`src/rtl/prefetch_pkg.sv`:
```
// Shared types and sizing helpers for the prefetch opcode queue.
package prefetch_pkg;

    typedef enum logic [1:0] {IDLE, WAIT, DISCARD} state_t;

    localparam int DEF_DEPTH  = 4;
    localparam int DEF_WORD_W = 32;
    localparam int DEF_ADDR_W = 32;
    localparam int PTR_W      = $clog2(DEF_DEPTH);
    localparam int LVL_W      = $clog2(DEF_DEPTH + 1);

    typedef struct packed {
        logic [DEF_WORD_W-1:0] word;
        logic [DEF_ADDR_W-1:0] addr;
    } entry_t;

    function automatic int ptr_w(input int depth);
        return $clog2(depth);
    endfunction

    function automatic int lvl_w(input int depth);
        return $clog2(depth + 1);
    endfunction

endpackage

```
`src/rtl/prefetch_opcode_queue_if.sv`:
```
// RAM-side fetch handshake: queue issues request/address, RAM returns data/busy.
interface prefetch_opcode_queue_if #(
    parameter int ADDRESS_WIDTH = 32,
    parameter int WORD_WIDTH    = 32
);
    logic                     request;
    logic [ADDRESS_WIDTH-1:0] address;
    logic [WORD_WIDTH-1:0]    ramData;
    logic                     ramBusy;

    modport master (output request, output address, input ramData, input ramBusy);
    modport slave  (input request, input address, output ramData, output ramBusy);
endinterface

```
`src/rtl/prefetch_fifo.sv`:
```
// Show-ahead FIFO of {word, address} entries; clear beats push and pop.
module prefetch_fifo
    import prefetch_pkg::*;
#(
    parameter int WORD_WIDTH    = 32,
    parameter int ADDRESS_WIDTH = 32,
    parameter int DEPTH         = 4
) (
    input  logic                      clk,
    input  logic                      reset,
    input  logic                      push,
    input  logic                      pop,
    input  logic                      clear,
    input  logic [WORD_WIDTH-1:0]     push_word,
    input  logic [ADDRESS_WIDTH-1:0]  push_addr,
    output logic [WORD_WIDTH-1:0]     head_word,
    output logic [ADDRESS_WIDTH-1:0]  head_addr,
    output logic [lvl_w(DEPTH)-1:0]   level,
    output logic                      valid
);
    localparam int PW = ptr_w(DEPTH);
    localparam int LW = lvl_w(DEPTH);

    typedef struct packed {
        logic [WORD_WIDTH-1:0]    word;
        logic [ADDRESS_WIDTH-1:0] addr;
    } slot_t;

    slot_t          mem [DEPTH];
    logic [PW-1:0]  head;
    logic [PW-1:0]  tail;
    logic           do_pop;

    assign do_pop    = pop && (level != '0);
    assign valid     = (level != '0);
    assign head_word = mem[head].word;
    assign head_addr = mem[head].addr;

    always_ff @(posedge clk or posedge reset) begin
        if (reset) begin
            head  <= '0;
            tail  <= '0;
            level <= '0;
            for (int i = 0; i < DEPTH; i++) begin
                mem[i] <= '0;
            end
        end else if (clear) begin
            head  <= '0;
            tail  <= '0;
            level <= '0;
        end else begin
            if (push) begin
                mem[tail] <= '{word: push_word, addr: push_addr};
                tail      <= tail + PW'(1);
            end
            if (do_pop) begin
                head <= head + PW'(1);
            end
            level <= level + LW'(push) - LW'(do_pop);
        end
    end

endmodule

```
`src/rtl/prefetch_opcode_queue.sv`:
```
// Prefetching opcode queue: fetch FSM and RAM handshake in front of a show-ahead FIFO,
// with flush-and-redirect that may land while a fetch is still in flight.
module prefetch_opcode_queue
    import prefetch_pkg::*;
#(
    parameter int ADDRESS_WIDTH = 32,
    parameter int WORD_WIDTH    = 32,
    parameter int DEPTH         = 4,
    parameter int ADDR_STEP     = 4
) (
    input  logic                      clk,
    input  logic                      reset,
    input  logic                      enable,
    input  logic                      flush,
    input  logic [ADDRESS_WIDTH-1:0]  flushAddress,
    input  logic                      consume,
    output logic                      opcodeValid,
    output logic [WORD_WIDTH-1:0]     opcode,
    output logic [ADDRESS_WIDTH-1:0]  opcodeAddress,
    output logic [lvl_w(DEPTH)-1:0]   level,
    prefetch_opcode_queue_if.master   ram
);
    localparam int                 LW   = lvl_w(DEPTH);
    localparam logic [LW-1:0]      FULL = LW'(DEPTH);
    localparam logic [ADDRESS_WIDTH-1:0] STEP = ADDRESS_WIDTH'(ADDR_STEP);

    state_t                    state;
    logic [ADDRESS_WIDTH-1:0]  fetch_ptr;
    logic [ADDRESS_WIDTH-1:0]  fetch_next;
    logic                      response;
    logic                      capture;
    logic                      push;
    logic                      pop;
    logic [LW-1:0]             level_after;

    // The request cycle itself never counts as a response edge.
    assign response    = (state != IDLE) && !ram.request && !ram.ramBusy;
    assign capture     = (state == WAIT) && response;
    assign push        = capture && !flush;
    assign pop         = consume && opcodeValid;
    assign fetch_next  = fetch_ptr + STEP;
    assign level_after = level + LW'(push) - LW'(pop);

    prefetch_fifo #(
        .WORD_WIDTH    (WORD_WIDTH),
        .ADDRESS_WIDTH (ADDRESS_WIDTH),
        .DEPTH         (DEPTH)
    ) u_fifo (
        .clk       (clk),
        .reset     (reset),
        .push      (push),
        .pop       (pop),
        .clear     (flush),
        .push_word (ram.ramData),
        .push_addr (ram.address),
        .head_word (opcode),
        .head_addr (opcodeAddress),
        .level     (level),
        .valid     (opcodeValid)
    );

    always_ff @(posedge clk or posedge reset) begin
        if (reset) begin
            state       <= IDLE;
            fetch_ptr   <= '0;
            ram.request <= 1'b0;
            ram.address <= '0;
        end else begin
            ram.request <= 1'b0;
            if (flush) begin
                fetch_ptr <= flushAddress;
                // An issued fetch must still be drained unless its response lands now.
                case (state)
                    WAIT:    state <= capture ? IDLE : DISCARD;
                    DISCARD: state <= response ? IDLE : DISCARD;
                    default: state <= IDLE;
                endcase
            end else begin
                case (state)
                    IDLE: begin
                        if (enable && (level < FULL)) begin
                            ram.request <= 1'b1;
                            ram.address <= fetch_ptr;
                            state       <= WAIT;
                        end
                    end
                    WAIT: begin
                        if (capture) begin
                            fetch_ptr <= fetch_next;
                            if (enable && (level_after < FULL)) begin
                                ram.request <= 1'b1;
                                ram.address <= fetch_next;
                            end else begin
                                state <= IDLE;
                            end
                        end
                    end
                    DISCARD: begin
                        if (response) begin
                            state <= IDLE;
                        end
                    end
                    default: state <= IDLE;
                endcase
            end
        end
    end

endmodule

```
`src/flat_wrapper.sv`:
```
// flat-port wrapper written by rule: the top's interface ports become plain ports
module prefetch_opcode_queue_flat import prefetch_pkg::*;
#(
    parameter int ADDRESS_WIDTH = 32,
    parameter int WORD_WIDTH    = 32,
    parameter int DEPTH         = 4,
    parameter int ADDR_STEP     = 4
)
  (clk, reset, enable, flush, flushAddress, consume, opcodeValid, opcode, opcodeAddress, level, ram_request, ram_address, ram_ramData, ram_ramBusy);
  prefetch_opcode_queue_if #(.ADDRESS_WIDTH(ADDRESS_WIDTH), .WORD_WIDTH(WORD_WIDTH)) ram_i ();
  input  logic clk;
  input  logic reset;
  input  logic enable;
  input  logic flush;
  input  logic [ADDRESS_WIDTH-1:0] flushAddress;
  input  logic consume;
  output logic opcodeValid;
  output logic [WORD_WIDTH-1:0] opcode;
  output logic [ADDRESS_WIDTH-1:0] opcodeAddress;
  output logic [lvl_w(DEPTH)-1:0] level;
  output wire logic [$bits(ram_i.request)-1:0] ram_request;
  output wire logic [$bits(ram_i.address)-1:0] ram_address;
  input wire logic [$bits(ram_i.ramData)-1:0] ram_ramData;
  input wire logic [$bits(ram_i.ramBusy)-1:0] ram_ramBusy;
  assign ram_request = ram_i.request;
  assign ram_address = ram_i.address;
  assign ram_i.ramData = ram_ramData;
  assign ram_i.ramBusy = ram_ramBusy;
  prefetch_opcode_queue #(.ADDRESS_WIDTH(ADDRESS_WIDTH), .WORD_WIDTH(WORD_WIDTH), .DEPTH(DEPTH), .ADDR_STEP(ADDR_STEP)) u_core (.clk(clk), .reset(reset), .enable(enable), .flush(flush), .flushAddress(flushAddress), .consume(consume), .opcodeValid(opcodeValid), .opcode(opcode), .opcodeAddress(opcodeAddress), .level(level), .ram(ram_i));
endmodule
```
`config.mk`:
```
export PLATFORM = ihp-sg13g2
export DESIGN_NAME = prefetch_opcode_queue_flat
export DESIGN_NICKNAME = d
export VERILOG_FILES = /design/src/rtl/prefetch_pkg.sv /design/src/rtl/prefetch_opcode_queue_if.sv /design/src/rtl/prefetch_fifo.sv /design/src/rtl/prefetch_opcode_queue.sv /design/src/flat_wrapper.sv
export SDC_FILE = /design/constraint.sdc
export NUM_CORES = 1
export LEC_CHECK = 0
export BUFFER_PORTS_ARGS = -buffer_cell sg13g2_buf_4
export CAP_MARGIN = 20
export CORE_UTILIZATION = 63
export DETAILED_ROUTE_END_ITERATION = 8
export PLACE_DENSITY = 0.92
export REMOVE_ABC_BUFFERS = 1
export SYNTH_ARGS = -nofsm -noshare
export SYNTH_HDL_FRONTEND = slang
export SYNTH_HIERARCHICAL = 1
export SYNTH_SLANG_ARGS = --single-unit
```
`constraint.sdc`:
```
create_clock -name clk -period 7.49 [get_ports clk]
set_clock_uncertainty 0.05 [all_clocks]
set_input_delay 0.3745 -clock clk [delete_from_list [all_inputs] [get_ports clk]]
set_output_delay 0.3745 -clock clk [all_outputs]
set_load 0.02 [all_outputs]
```
==> out/results.ini, run 1 <==
[synthesis]
synth_compound_area_frac=0.0145
yosys_warnings=5
ys_types=33
synth_xor_area_frac=0.0328
ys.flop_type=dfrbpq_1
yosysSeqAreaShare=0.580
syn_area_mm2=0.0279
syn_avg_cell_area_um2=27.3
synth_seq_cells=330
synthCells=1020
synth_area_leader_cell=dfrbpq_1
synth_mux_area_frac=0.278
synth_comb_area_leader=multiplexers
synth_area_leaders=dfrbpq_1 58%, mux2_1 19%, mux4_1 8.8%
synth-simple-area-share=0.0528
yosysTopAreaCellShare=0.580

[finish]
multi_input_area_mm2=0.0105
drive_gt1_frac=0.177
antennaDiodeCount=0
syn_to_final_growth_pct=17.1
fillCellCount=1540
fin_nets=1386
utilization=0.748
register_area_mm2=0.0162
stdcell_count=1321

[drt]
drc=0
wl_metal4_um=534
wl_um=47800
routedWlPerCell_um=36.2
viasPerCell=6.90
vias=9113
drtPass1Iterations=4
wl_metal2_um=26000
wl_metal3_um=21300
antenna_left=0
drt_iter0_markers=471

[sta]
max_freq_mhz=338
slew_violations=0
max_slew_margin=0.822
finalSetupTns_ns=0
setup_violations=0
rsz0062_at_grt=no
hold_viol_final=0
finalCritPeriodShare=0.395
drv_fanout=0
hold_ws_ns=0.173
period_needed_ns=2.96
tightest_slew_ns=0.447

[run]
cap_violations=0

[power]
vdd_ir_drop_max_mv=2.50
p_leak_uw=0.979
cellPowerDensity_mw_per_mm2=151

[grt]
busiest_layer=Metal2
grt_pass1_wl_um=74500
antenna_found_initial=0
metal2_usage=0.263
grt_overflow=0
gr-usage-metal3=0.165
grt_max_degree=9
grt_pass1_vias=9900
grt_util_metal4=0.000216
track_usage=0.104

[setup_path]
worstPathMaxFanout=8
critical_path_class=reg -> out
worstSetupEndpointType=primary output
critPathLaunchType=flip-flop
required_ns=7.07
crit_arrival_ns=2.53

[clock_tree]
post-cts-setup-buffers=0
cts_root_buf=buf_8
htreeDepth=3
clkSlewWorstSetupHoldPaths_ns=0.03
ctsHoldBuffers=0
clk_latency_ns=0.31
cts_tree=done
clockBufferDepth=3
cts_buffers=51
post_cts_resized=0
cts_sinks=330

[placement]
gp_congestion=0.525
place_hpwl_um=35500
portBuffers=170
place_inst=1263

[outcome]
outcome=complete, no violations

[floorplanning]
die-area_mm2=0.0602
initial_utilization=0.639
tap-cell-count=0
rows=55
die_h_um=245
ioPinCount=171
die_x_um=245
core_area_mm2=0.0436

[worst_hold_path]
hold_path_class=in -> reg

## metrics by stage
step	total power, uW	cell area (um^2)	setup slack, ns
6_report	4940	32600	4.53
5_1_grt	5070	32600	4.41
4_1_cts	4950	32600	4.51
3_5_place_dp	3420	30200	4.90
3_3_place_gp	3400	30200	4.99
2_1_floorplan	3110	26700	2.42
## cell type report
| class | count | share of cell area |
|---|---|---|
| clock buffer | 58 | 0.0746 |
| multi-input combinational | 621 | 0.323 |
| timing repair buffer | 306 | 0.106 |
| sequential | 330 | 0.495 |
| inverter | 6 | 0.00100 |
## path summary, 6_finish.rpt
check / startpoint / endpoint / slack (ns) / cells past startpoint
min reg2reg: u_core/u_fifo/mem[80]$_DFFE_PP0P_ / u_core/u_fifo/mem[80]$_DFFE_PP0P_ / 0.26 / 1
min in group asynchronous: reset / u_core/u_fifo/level[1]$_DFF_PP0_ / 0.31 / 2
max: u_core/u_fifo/head[1]$_DFFE_PP0P_ / opcode[13] / 4.53 / 6
max in group asynchronous: reset / u_core/u_fifo/mem[39]$_DFFE_PP0P_ / 5.65 / 8
max reg2reg: u_core/ram.request$_DFF_PP0_ / u_core/u_fifo/mem[238]$_DFFE_PP0P_ / 5.15 / 9
min: flushAddress[3] / u_core/fetch_ptr[3]$_DFFE_PP0P_ / 0.17 / 3
## where the power goes
part	internal [uW]	total (uW)	switching, uW
clock	1030	1540	510
sequential	2650	2760	116
combinational	365	631	265
total	4050	4940	891
## sequential cells by signal, summed over array words and instances (netlist names)
| signal | cells |
|---|---|
| u_core/ram.address | 32 |
| u_core/ram.request | 1 |
| u_core/fetch_ptr | 32 |
| u_core/u_fifo/tail | 2 |
| u_core/state | 2 |
| u_core/u_fifo/level | 3 |
| u_core/u_fifo/mem | 256 |
| u_core/u_fifo/head | 2 |
## critical path, cell delays in order (launching register included)
cell and delay [ns]:
dfrbpq_1 0.30, buf_1 0.27, buf_1 0.36, buf_1 0.41, buf_1 0.42, mux4_1 0.34
buf_4 0.10
## synthesized netlist by cell type (2+ instances only)
cell type,count
dfrbpq_1,330
mux2_1,293
mux4_1,64
nand2_1,53
xnor2_1,33
o21ai_1,31
xor2_1,30
nand3_1,29
buf_8,22
nor2_1,20
buf_1,18
nand4_1,17
buf_2,9
buf_4,8
nor2b_1,8
and3_1,7
buf_16,6
inv_1,6
a21oi_1,5
nor4_2,5
a21o_1,4
and2_1,3
and4_1,3
nor3_1,3
nor4_1,3
nand2b_1,2
or2_1,2
## cells by family after synthesis
family                    after synthesis
and+or+nand+nor                       159
buffers and inverters                  69
AOI/OAI and AO/OA                      42
DFF                                   330
xor gates and xnor gates               63
muxes                                 357
## per-layer routing
metal   part of all wire  up-vias
Metal2              0.54     4335
Metal4             0.011        0
Metal5                 0        -
Metal3              0.45      112
Metal1                 -     4666
## placed cells by master, fill, tap and decap left out
cell type	Yosys	routed
a21o_1	4	4
or3_1	1	1
nand4_1	17	17
mux2_1	293	293
nor3_1	3	3
a21oi_1	5	5
and4_1	3	3
buf_1	18	136
xor2_1	30	30
xnor2_1	33	33
nor4_1	3	3
nand2_1	53	53
buf_4	8	170
dfrbpq_1	330	330
nor3_2	1	1
buf_8	22	9
mux4_1	64	64
o21ai_1	31	31
or2_1	2	2
and2_1	3	3
or4_1	1	1
a221oi_1	1	1
nand2b_1	2	2
nor2b_1	8	8
nand3b_1	1	1
a22oi_1	1	1
nand3_1	29	29
and3_1	7	7
buf_16	6	49
nor4_2	5	5
inv_1	6	6
nor2_1	20	20
No activity file was read; power rests on OpenSTA's default activity.
==> inputs of run 2 (changes only) <==
--- a/config.mk
+++ b/config.mk
@@ -7,9 +7,9 @@
 export LEC_CHECK = 0
 export BUFFER_PORTS_ARGS = -buffer_cell sg13g2_buf_4
 export CAP_MARGIN = 20
-export CORE_UTILIZATION = 63
+export CORE_UTILIZATION = 53
 export DETAILED_ROUTE_END_ITERATION = 8
-export PLACE_DENSITY = 0.92
+export PLACE_DENSITY = 0.82
 export REMOVE_ABC_BUFFERS = 1
 export SYNTH_ARGS = -nofsm -noshare
 export SYNTH_HDL_FRONTEND = slang
==> constraint.sdc (replaced) <==
create_clock -name clk -period 2.62 [get_ports clk]
set_clock_uncertainty 0.05 [all_clocks]
set_input_delay 0.131 -clock clk [delete_from_list [all_inputs] [get_ports clk]]
set_output_delay 0.131 -clock clk [all_outputs]
set_load 0.02 [all_outputs]
==> out/results.ini, run 2 (synthesis gave the netlist of run 1 again) <==
[placement]
placed_area_mm2=0.0304  ; was 0.0302 mm^2
place_hpwl_um=38300  ; was 35,500 um
gp_congestion=0.510  ; was 0.525
portBuffers=170  ; unchanged

[finish]
layout_common_cells=330 x dfrbpq_1, 293 x mux2_1, 171 x buf_4, 145 x buf_1, 65 x dlygate4sd3_1  ; was 330 x dfrbpq_1, 293 x mux2_1, 170 x buf_4, 136 x buf_1, 64 x mux4_1
finalInstanceArea_mm2=0.0339  ; was 0.0326 mm^2
largest_register_ff_count=256  ; unchanged
reg_top3=u_core/u_fifo/mem (256), u_core/fetch_ptr (32), u_core/ram.address (32)  ; unchanged
drive_gt1_frac=0.176  ; was 0.177
syn_to_final_growth_pct=21.7  ; was 17.1%
antennaDiodeCount=0  ; unchanged
utilization=0.653  ; was 0.748
layout_commonest_cell=dfrbpq_1  ; unchanged
top_register=u_core/u_fifo/mem  ; unchanged
fin_nets=1474  ; was 1,386

[clock_tree]
htreeDepth=3  ; unchanged
cts_tree=done  ; unchanged
cts_root_buf=buf_8  ; unchanged
cts_buffers=51  ; unchanged
clockBufferDepth=3  ; unchanged
clk_latency_ns=0.32  ; was 0.31 ns
clkSlewWorstSetupHoldPaths_ns=0.03  ; about the same
cts_sinks=330  ; unchanged
post-cts-setup-buffers=0  ; unchanged

[grt]
grt_pass1_vias=10500  ; was 9,900
grt_max_degree=9  ; unchanged
grt_overflow=0  ; unchanged
grt_pass1_wl_um=79000  ; was 74,500 um
track_usage=0.0967  ; was 0.104
antenna_found_initial=0  ; unchanged

[sta]
setup_violations=0  ; unchanged
tightest_slew_ns=0.477  ; was 0.447 ns
rsz0062_at_grt=no  ; unchanged
period_needed_ns=1.92
finalSetupTns_ns=0  ; unchanged
finalCritPeriodShare=0.733
hold_viol_final=0  ; unchanged
drv_fanout=0  ; unchanged
slew_violations=0  ; unchanged
max_freq_mhz=520
max_slew_margin=0.810  ; was 0.822

[drt]
drtPass1Iterations=4  ; unchanged
wl_metal2_um=27200  ; was 26,000 um
viasPerCell=6.67  ; was 6.90
wl_metal3_um=24200  ; was 21,300 um
drt_iter0_markers=365  ; was 471
drc=0  ; unchanged
vias=9400  ; was 9,113
antenna_left=0  ; unchanged
routedWlPerCell_um=36.8  ; was 36.2 um
wl_um=51800  ; was 47,800 um
wl_metal4_um=408  ; was 534 um

[setup_path]
worstSetupEndpointType=flip-flop  ; was primary output
path_cells=or3_1, and2_1, nor2_1, nand4_1, a21oi_1, buf_2, buf_2, mux2_1  ; was buf_1, buf_1, buf_1, buf_1, mux4_1, buf_4
critPathSlowestCell=a21oi_1  ; was buf_1
worstPathMaxFanout=8  ; unchanged
max_stage_delay_ns=0.33  ; was 0.42 ns
required_ns=2.77  ; was 7.07 ns
crit_arrival_ns=2.07  ; was 2.53 ns
path_common_cell=buf_2  ; was buf_1
critical_path_class=reg -> reg  ; was reg -> out
critPathLaunchType=flip-flop  ; unchanged

[floorplanning]
rows=60  ; was 55
die-area_mm2=0.0698  ; was 0.0602 mm^2
initial_utilization=0.537  ; was 0.639
tap-cell-count=0  ; unchanged
ioPinCount=171  ; unchanged
die_h_um=264  ; was 245 um
die_x_um=264  ; was 245 um
core_area_mm2=0.0519  ; was 0.0436 mm^2

[power]
cellPowerDensity_mw_per_mm2=419  ; was 151 mW/mm^2
p_leak_uw=1.44  ; was 0.979 uW
vdd_ir_drop_max_mv=6.50  ; was 2.50 mV
power_uw=14200  ; was 4940 uW

[run]
cap_violations=0  ; unchanged

[outcome]
outcome=complete, no violations  ; unchanged

[worst_hold_path]
hold_path_class=in -> async  ; was in -> reg

==> run 2: changes by cell type in the layout (fill, tap and decap cells not counted) <==
cell | previous run | this run
buf_8 | 9 | 10
buf_4 | 170 | 171
buf_2 | 0 | 12
buf_1 | 136 | 145
dlygate4sd3_1 | 0 | 65
==> run 2: critical path: cells and delay by family, from the launching register on <==
family / cells / cell delay (ns)
mux: 1 / 0.19
flops: 1 / 0.23
buf+inv: 2 / 0.43
compound gates: 1 / 0.33
simple gates: 4 / 0.56
==> run 2: final cells by class <==
class                           instances  area (um^2)
Sequential cell                       330        16200
Multi-Input combinational cell        621        10500
Fill cell                            2149        18000
Inverter                                6         32.7
Timing Repair Buffer                  394         4730
Clock buffer                           58         2430
==> run 2: path summary, 6_finish.rpt <==
kind | end | slack (ns) | depth (start not counted) | from
worst max-delay path | u_core/ram.address[0]$_DFFE_PP0P_ | 0.70 | 8 | u_core/u_fifo/level[0]$_DFF_PP0_
worst min-delay path | u_core/ram.address[6]$_DFFE_PP0P_ | 0.06 | 2 | reset
worst max register to register | u_core/ram.address[0]$_DFFE_PP0P_ | 0.70 | 8 | u_core/u_fifo/level[0]$_DFF_PP0_
worst min register to register | u_core/u_fifo/mem[202]$_DFFE_PP0P_ | 0.26 | 1 | u_core/u_fifo/mem[202]$_DFFE_PP0P_
max in group asynchronous | u_core/u_fifo/mem[126]$_DFFE_PP0P_ | 1.49 | 6 | reset
min in group clk | u_core/state[1]$_DFFE_PP0P_ | 0.07 | 3 | ram_ramBusy
==> run 2: metal layers <==
| layer | GRT usage | up-vias | part of all wire |
|---|---|---|---|
| Metal5 | 0 | - | 0 |
| Metal4 | 0.000617 | 2 | 0.0079 |
| Metal3 | 0.163 | 58 | 0.47 |
| Metal2 | 0.229 | 4498 | 0.52 |
| Metal1 | - | 4842 | - |
==> run 2: repair_timing <==
| action | 4_1_cts | 5_1_grt |
|---|---|---|
| resized for setup | 0 | 0 |
| hold buffers | 65 | 0 |
| hold endpoints to repair | 161 | 0 |
==> run 2: metrics by stage <==
step / cells / setup slack [ns] / hold WS (ns)
after floorplan: 957 / -2.21 / 0.137
after global placement: 1286 / 0.751 / 0.249
after detailed placement: 1286 / 0.712 / 0.251
after CTS: 1409 / 0.665 / 0.0365
after global routing: 1409 / 0.545 / 0.0432
final: 1409 / 0.699 / 0.0552
==> run 2: report_power, final <==
part	internal [uW]	switching (uW)
logic	1100	767
clock network	2950	1480
registers	7570	340
total	11600	2590
==> inputs of run 3 (changes only) <==
--- a/config.mk
+++ b/config.mk
@@ -7,9 +7,9 @@
 export LEC_CHECK = 0
 export BUFFER_PORTS_ARGS = -buffer_cell sg13g2_buf_4
 export CAP_MARGIN = 20
-export CORE_UTILIZATION = 53
+export CORE_UTILIZATION = 58
 export DETAILED_ROUTE_END_ITERATION = 8
-export PLACE_DENSITY = 0.82
+export PLACE_DENSITY = 0.86
 export REMOVE_ABC_BUFFERS = 1
 export SYNTH_ARGS = -nofsm -noshare
 export SYNTH_HDL_FRONTEND = slang
==> constraint.sdc (replaced) <==
create_clock -name clk -period 1.9 [get_ports clk]
set_clock_uncertainty 0.05 [all_clocks]
set_input_delay 0.095 -clock clk [delete_from_list [all_inputs] [get_ports clk]]
set_output_delay 0.095 -clock clk [all_outputs]
set_load 0.02 [all_outputs]
==> out/results.ini, run 3 (synthesis gave the netlist of run 1 again) <==
[worst_hold_path]
worstHoldStart=flush
hold_path_class=in -> reg  ; was in -> async
min_path_cells=3
min_to=u_core/u_fifo/tail[0]$_DFFE_PP0P_

[outcome]
outcome=complete, no violations  ; unchanged

[power]
vdd_ir_drop_max_mv=6.47  ; was 6.50 mV
p_leak_uw=1.16  ; was 1.44 uW
cellPowerDensity_mw_per_mm2=574  ; was 419 mW/mm^2

[placement]
post-place-ws_ns=0.221  ; was 0.712 ns
placed_area_mm2=0.0307  ; was 0.0304 mm^2
place_inst=1287  ; was 1,286
portBuffers=170  ; unchanged
place_hpwl_um=37100  ; was 38,300 um
gp_congestion=0.535  ; was 0.510

[setup_path]
required_ns=2.02  ; was 2.77 ns
critical_path_class=reg -> reg  ; unchanged
max_stage_delay_ns=0.41  ; was 0.33 ns
worstSetupEndpointType=flip-flop  ; unchanged
critPathSlowestCell=nor4_2  ; was a21oi_1
worstReg2RegStart=u_core/state[1]$_DFFE_PP0P_  ; was u_core/u_fifo/level[0]$_DFF_PP0_
crit_arrival_ns=1.82  ; was 2.07 ns
r2r_setup_slack_ns=0.20  ; was 0.70 ns
critPathLaunchType=flip-flop  ; unchanged
worstPathMaxFanout=8  ; unchanged
path_cells=nand2b_1, nor4_2, buf_8, nand4_1, xor2_1, o21ai_1  ; was or3_1, and2_1, nor2_1, nand4_1, a21oi_1, buf_2, buf_2, mux2_1
rr_worst_depth=6  ; was 8
worstReg2RegEnd=u_core/fetch_ptr[31]$_DFFE_PP0P_  ; was u_core/ram.address[0]$_DFFE_PP0P_

[clock_tree]
post_cts_resized=0  ; unchanged
ctsHoldBuffers=65  ; unchanged
clk_latency_ns=0.32  ; about the same
post-cts-setup-buffers=0  ; unchanged
cts_buffers=51  ; unchanged
clockBufferDepth=3  ; unchanged
clkSlewWorstSetupHoldPaths_ns=0.03  ; about the same
cts_tree=done  ; unchanged
cts_sinks=330  ; unchanged
cts_root_buf=buf_8  ; unchanged
htreeDepth=3  ; unchanged

[floorplanning]
initial_utilization=0.591  ; was 0.537
die_h_um=254  ; was 264 um
core_area_mm2=0.0472  ; was 0.0519 mm^2
die-area_mm2=0.0646  ; was 0.0698 mm^2
die_x_um=254  ; was 264 um
rows=57  ; was 60
ioPinCount=171  ; unchanged
tap-cell-count=0  ; unchanged

[grt]
grt_max_degree=9  ; unchanged
antenna_found_initial=0  ; unchanged
track_usage=0.105  ; was 0.0967
grt_overflow=0  ; unchanged
grt_pass1_vias=10500  ; about the same
grt_pass1_wl_um=79900  ; was 79,000 um

[finish]
stdcell_count=1410  ; was 1,409
layout_commonest_cell=dfrbpq_1  ; unchanged
largest_register_ff_count=256  ; unchanged
layout_common_cells=330 x dfrbpq_1, 293 x mux2_1, 181 x buf_4, 108 x buf_1, 65 x dlygate4sd3_1  ; was 330 x dfrbpq_1, 293 x mux2_1, 171 x buf_4, 145 x buf_1, 65 x dlygate4sd3_1
finalInstanceArea_mm2=0.0342  ; was 0.0339 mm^2
drive_gt1_frac=0.203  ; was 0.176
reg_top3=u_core/u_fifo/mem (256), u_core/fetch_ptr (32), u_core/ram.address (32)  ; unchanged
fillCellCount=1657  ; was 2,149
antennaDiodeCount=0  ; unchanged
syn_to_final_growth_pct=22.6  ; was 21.7%
top_register=u_core/u_fifo/mem  ; unchanged
fin_nets=1475  ; was 1,474

[sta]
slew_violations=0  ; unchanged
setup_violations=0  ; unchanged
setup_slack_ns=0.200  ; was 0.699 ns
tightest_slew_ns=0.415  ; was 0.477 ns
max_slew_margin=0.834  ; was 0.810
period_needed_ns=1.70  ; was 1.92 ns
rsz0062_at_grt=no  ; unchanged
drv_fanout=0  ; unchanged
max_freq_mhz=588  ; was 520 MHz
hold_viol_final=0  ; unchanged
finalCritPeriodShare=0.895  ; was 0.733

[drt]
viasPerCell=6.85  ; was 6.67
drt_iter0_markers=482  ; was 365
wl_metal4_um=1110  ; was 408 um
drc=0  ; unchanged
wl_metal3_um=23000  ; was 24,200 um
antenna_left=0  ; unchanged
drtPass1Iterations=4  ; unchanged
wl_um=51800  ; about the same
vias=9658  ; was 9,400
wl_metal2_um=27700  ; was 27,200 um
routedWlPerCell_um=36.8  ; about the same

[run]
cap_violations=0  ; unchanged

[run 3: changes by cell type in the layout (fill, tap and decap cells not counted), sizes merged]
cell  previous run  this run
buf            387       388
[run 3: final cells by class]
| type | count | area (um^2) | area share |
|---|---|---|---|
| timing repair buffer | 395 | 4980 | 0.146 |
| sequential | 330 | 16200 | 0.473 |
| multi-input combinational | 621 | 10500 | 0.309 |
| clock buffer | 58 | 2430 | 0.0713 |
| inverter | 6 | 32.7 | 0.000956 |
[run 3: per-stage QoR]
stage	TNS (ns)	hold WS [ns]	total power, uW	utilization
after global routing	0	0.0510	20100	0.724
after global placement	0	0.210	13400	0.650
after floorplan	-1117.64	0.101	12300	-
after detailed placement	0	0.212	13500	0.650
final	0	0.0507	19600	0.724
after CTS	0	0.0334	19600	0.724
[run 3: worst max-delay path: cells and delay by family, from the launching register on]
| family | cells | cell delay (ns) |
|---|---|---|
| XOR/XNOR | 1 | 0.14 |
| flip-flops | 1 | 0.21 |
| AND/OR/NAND/NOR | 3 | 0.82 |
| AO/OA/AOI/OAI | 1 | 0.14 |
| buffers and inverters | 1 | 0.18 |
[run 3: how the worst max path moves through the flow]
stage | start | endpoint | slack [ns] | cells past startpoint
6_report | u_core/state[1]$_DFFE_PP0P_ | u_core/fetch_ptr[31]$_DFFE_PP0P_ | 0.20 | 6
2_1_floorplan | reset | u_core/u_fifo/head[0]$_DFFE_PP0P_ | -2.89 | 1
5_1_grt | u_core/state[1]$_DFFE_PP0P_ | u_core/fetch_ptr[31]$_DFFE_PP0P_ | 0.04 | 6
3_5_place_dp | u_core/u_fifo/level[0]$_DFF_PP0_ | u_core/ram.address[29]$_DFFE_PP0P_ | 0.22 | 8
4_1_cts | u_core/u_fifo/level[2]$_DFF_PP0_ | u_core/ram.address[25]$_DFFE_PP0P_ | 0.21 | 8
3_3_place_gp | u_core/u_fifo/level[0]$_DFF_PP0_ | u_core/ram.address[30]$_DFFE_PP0P_ | 0.30 | 8
[run 3: power breakdown]
part           switching, uW  internal [uW]
registers                466          10400
logic                   1070           1520
clock network           2050           4070
total                   3580          16000
[run 3: per-layer routing]
layer   part of all wire  track usage
Metal2              0.53        0.261
Metal3              0.44        0.166
Metal4             0.021      0.00295
Metal5                 0            0
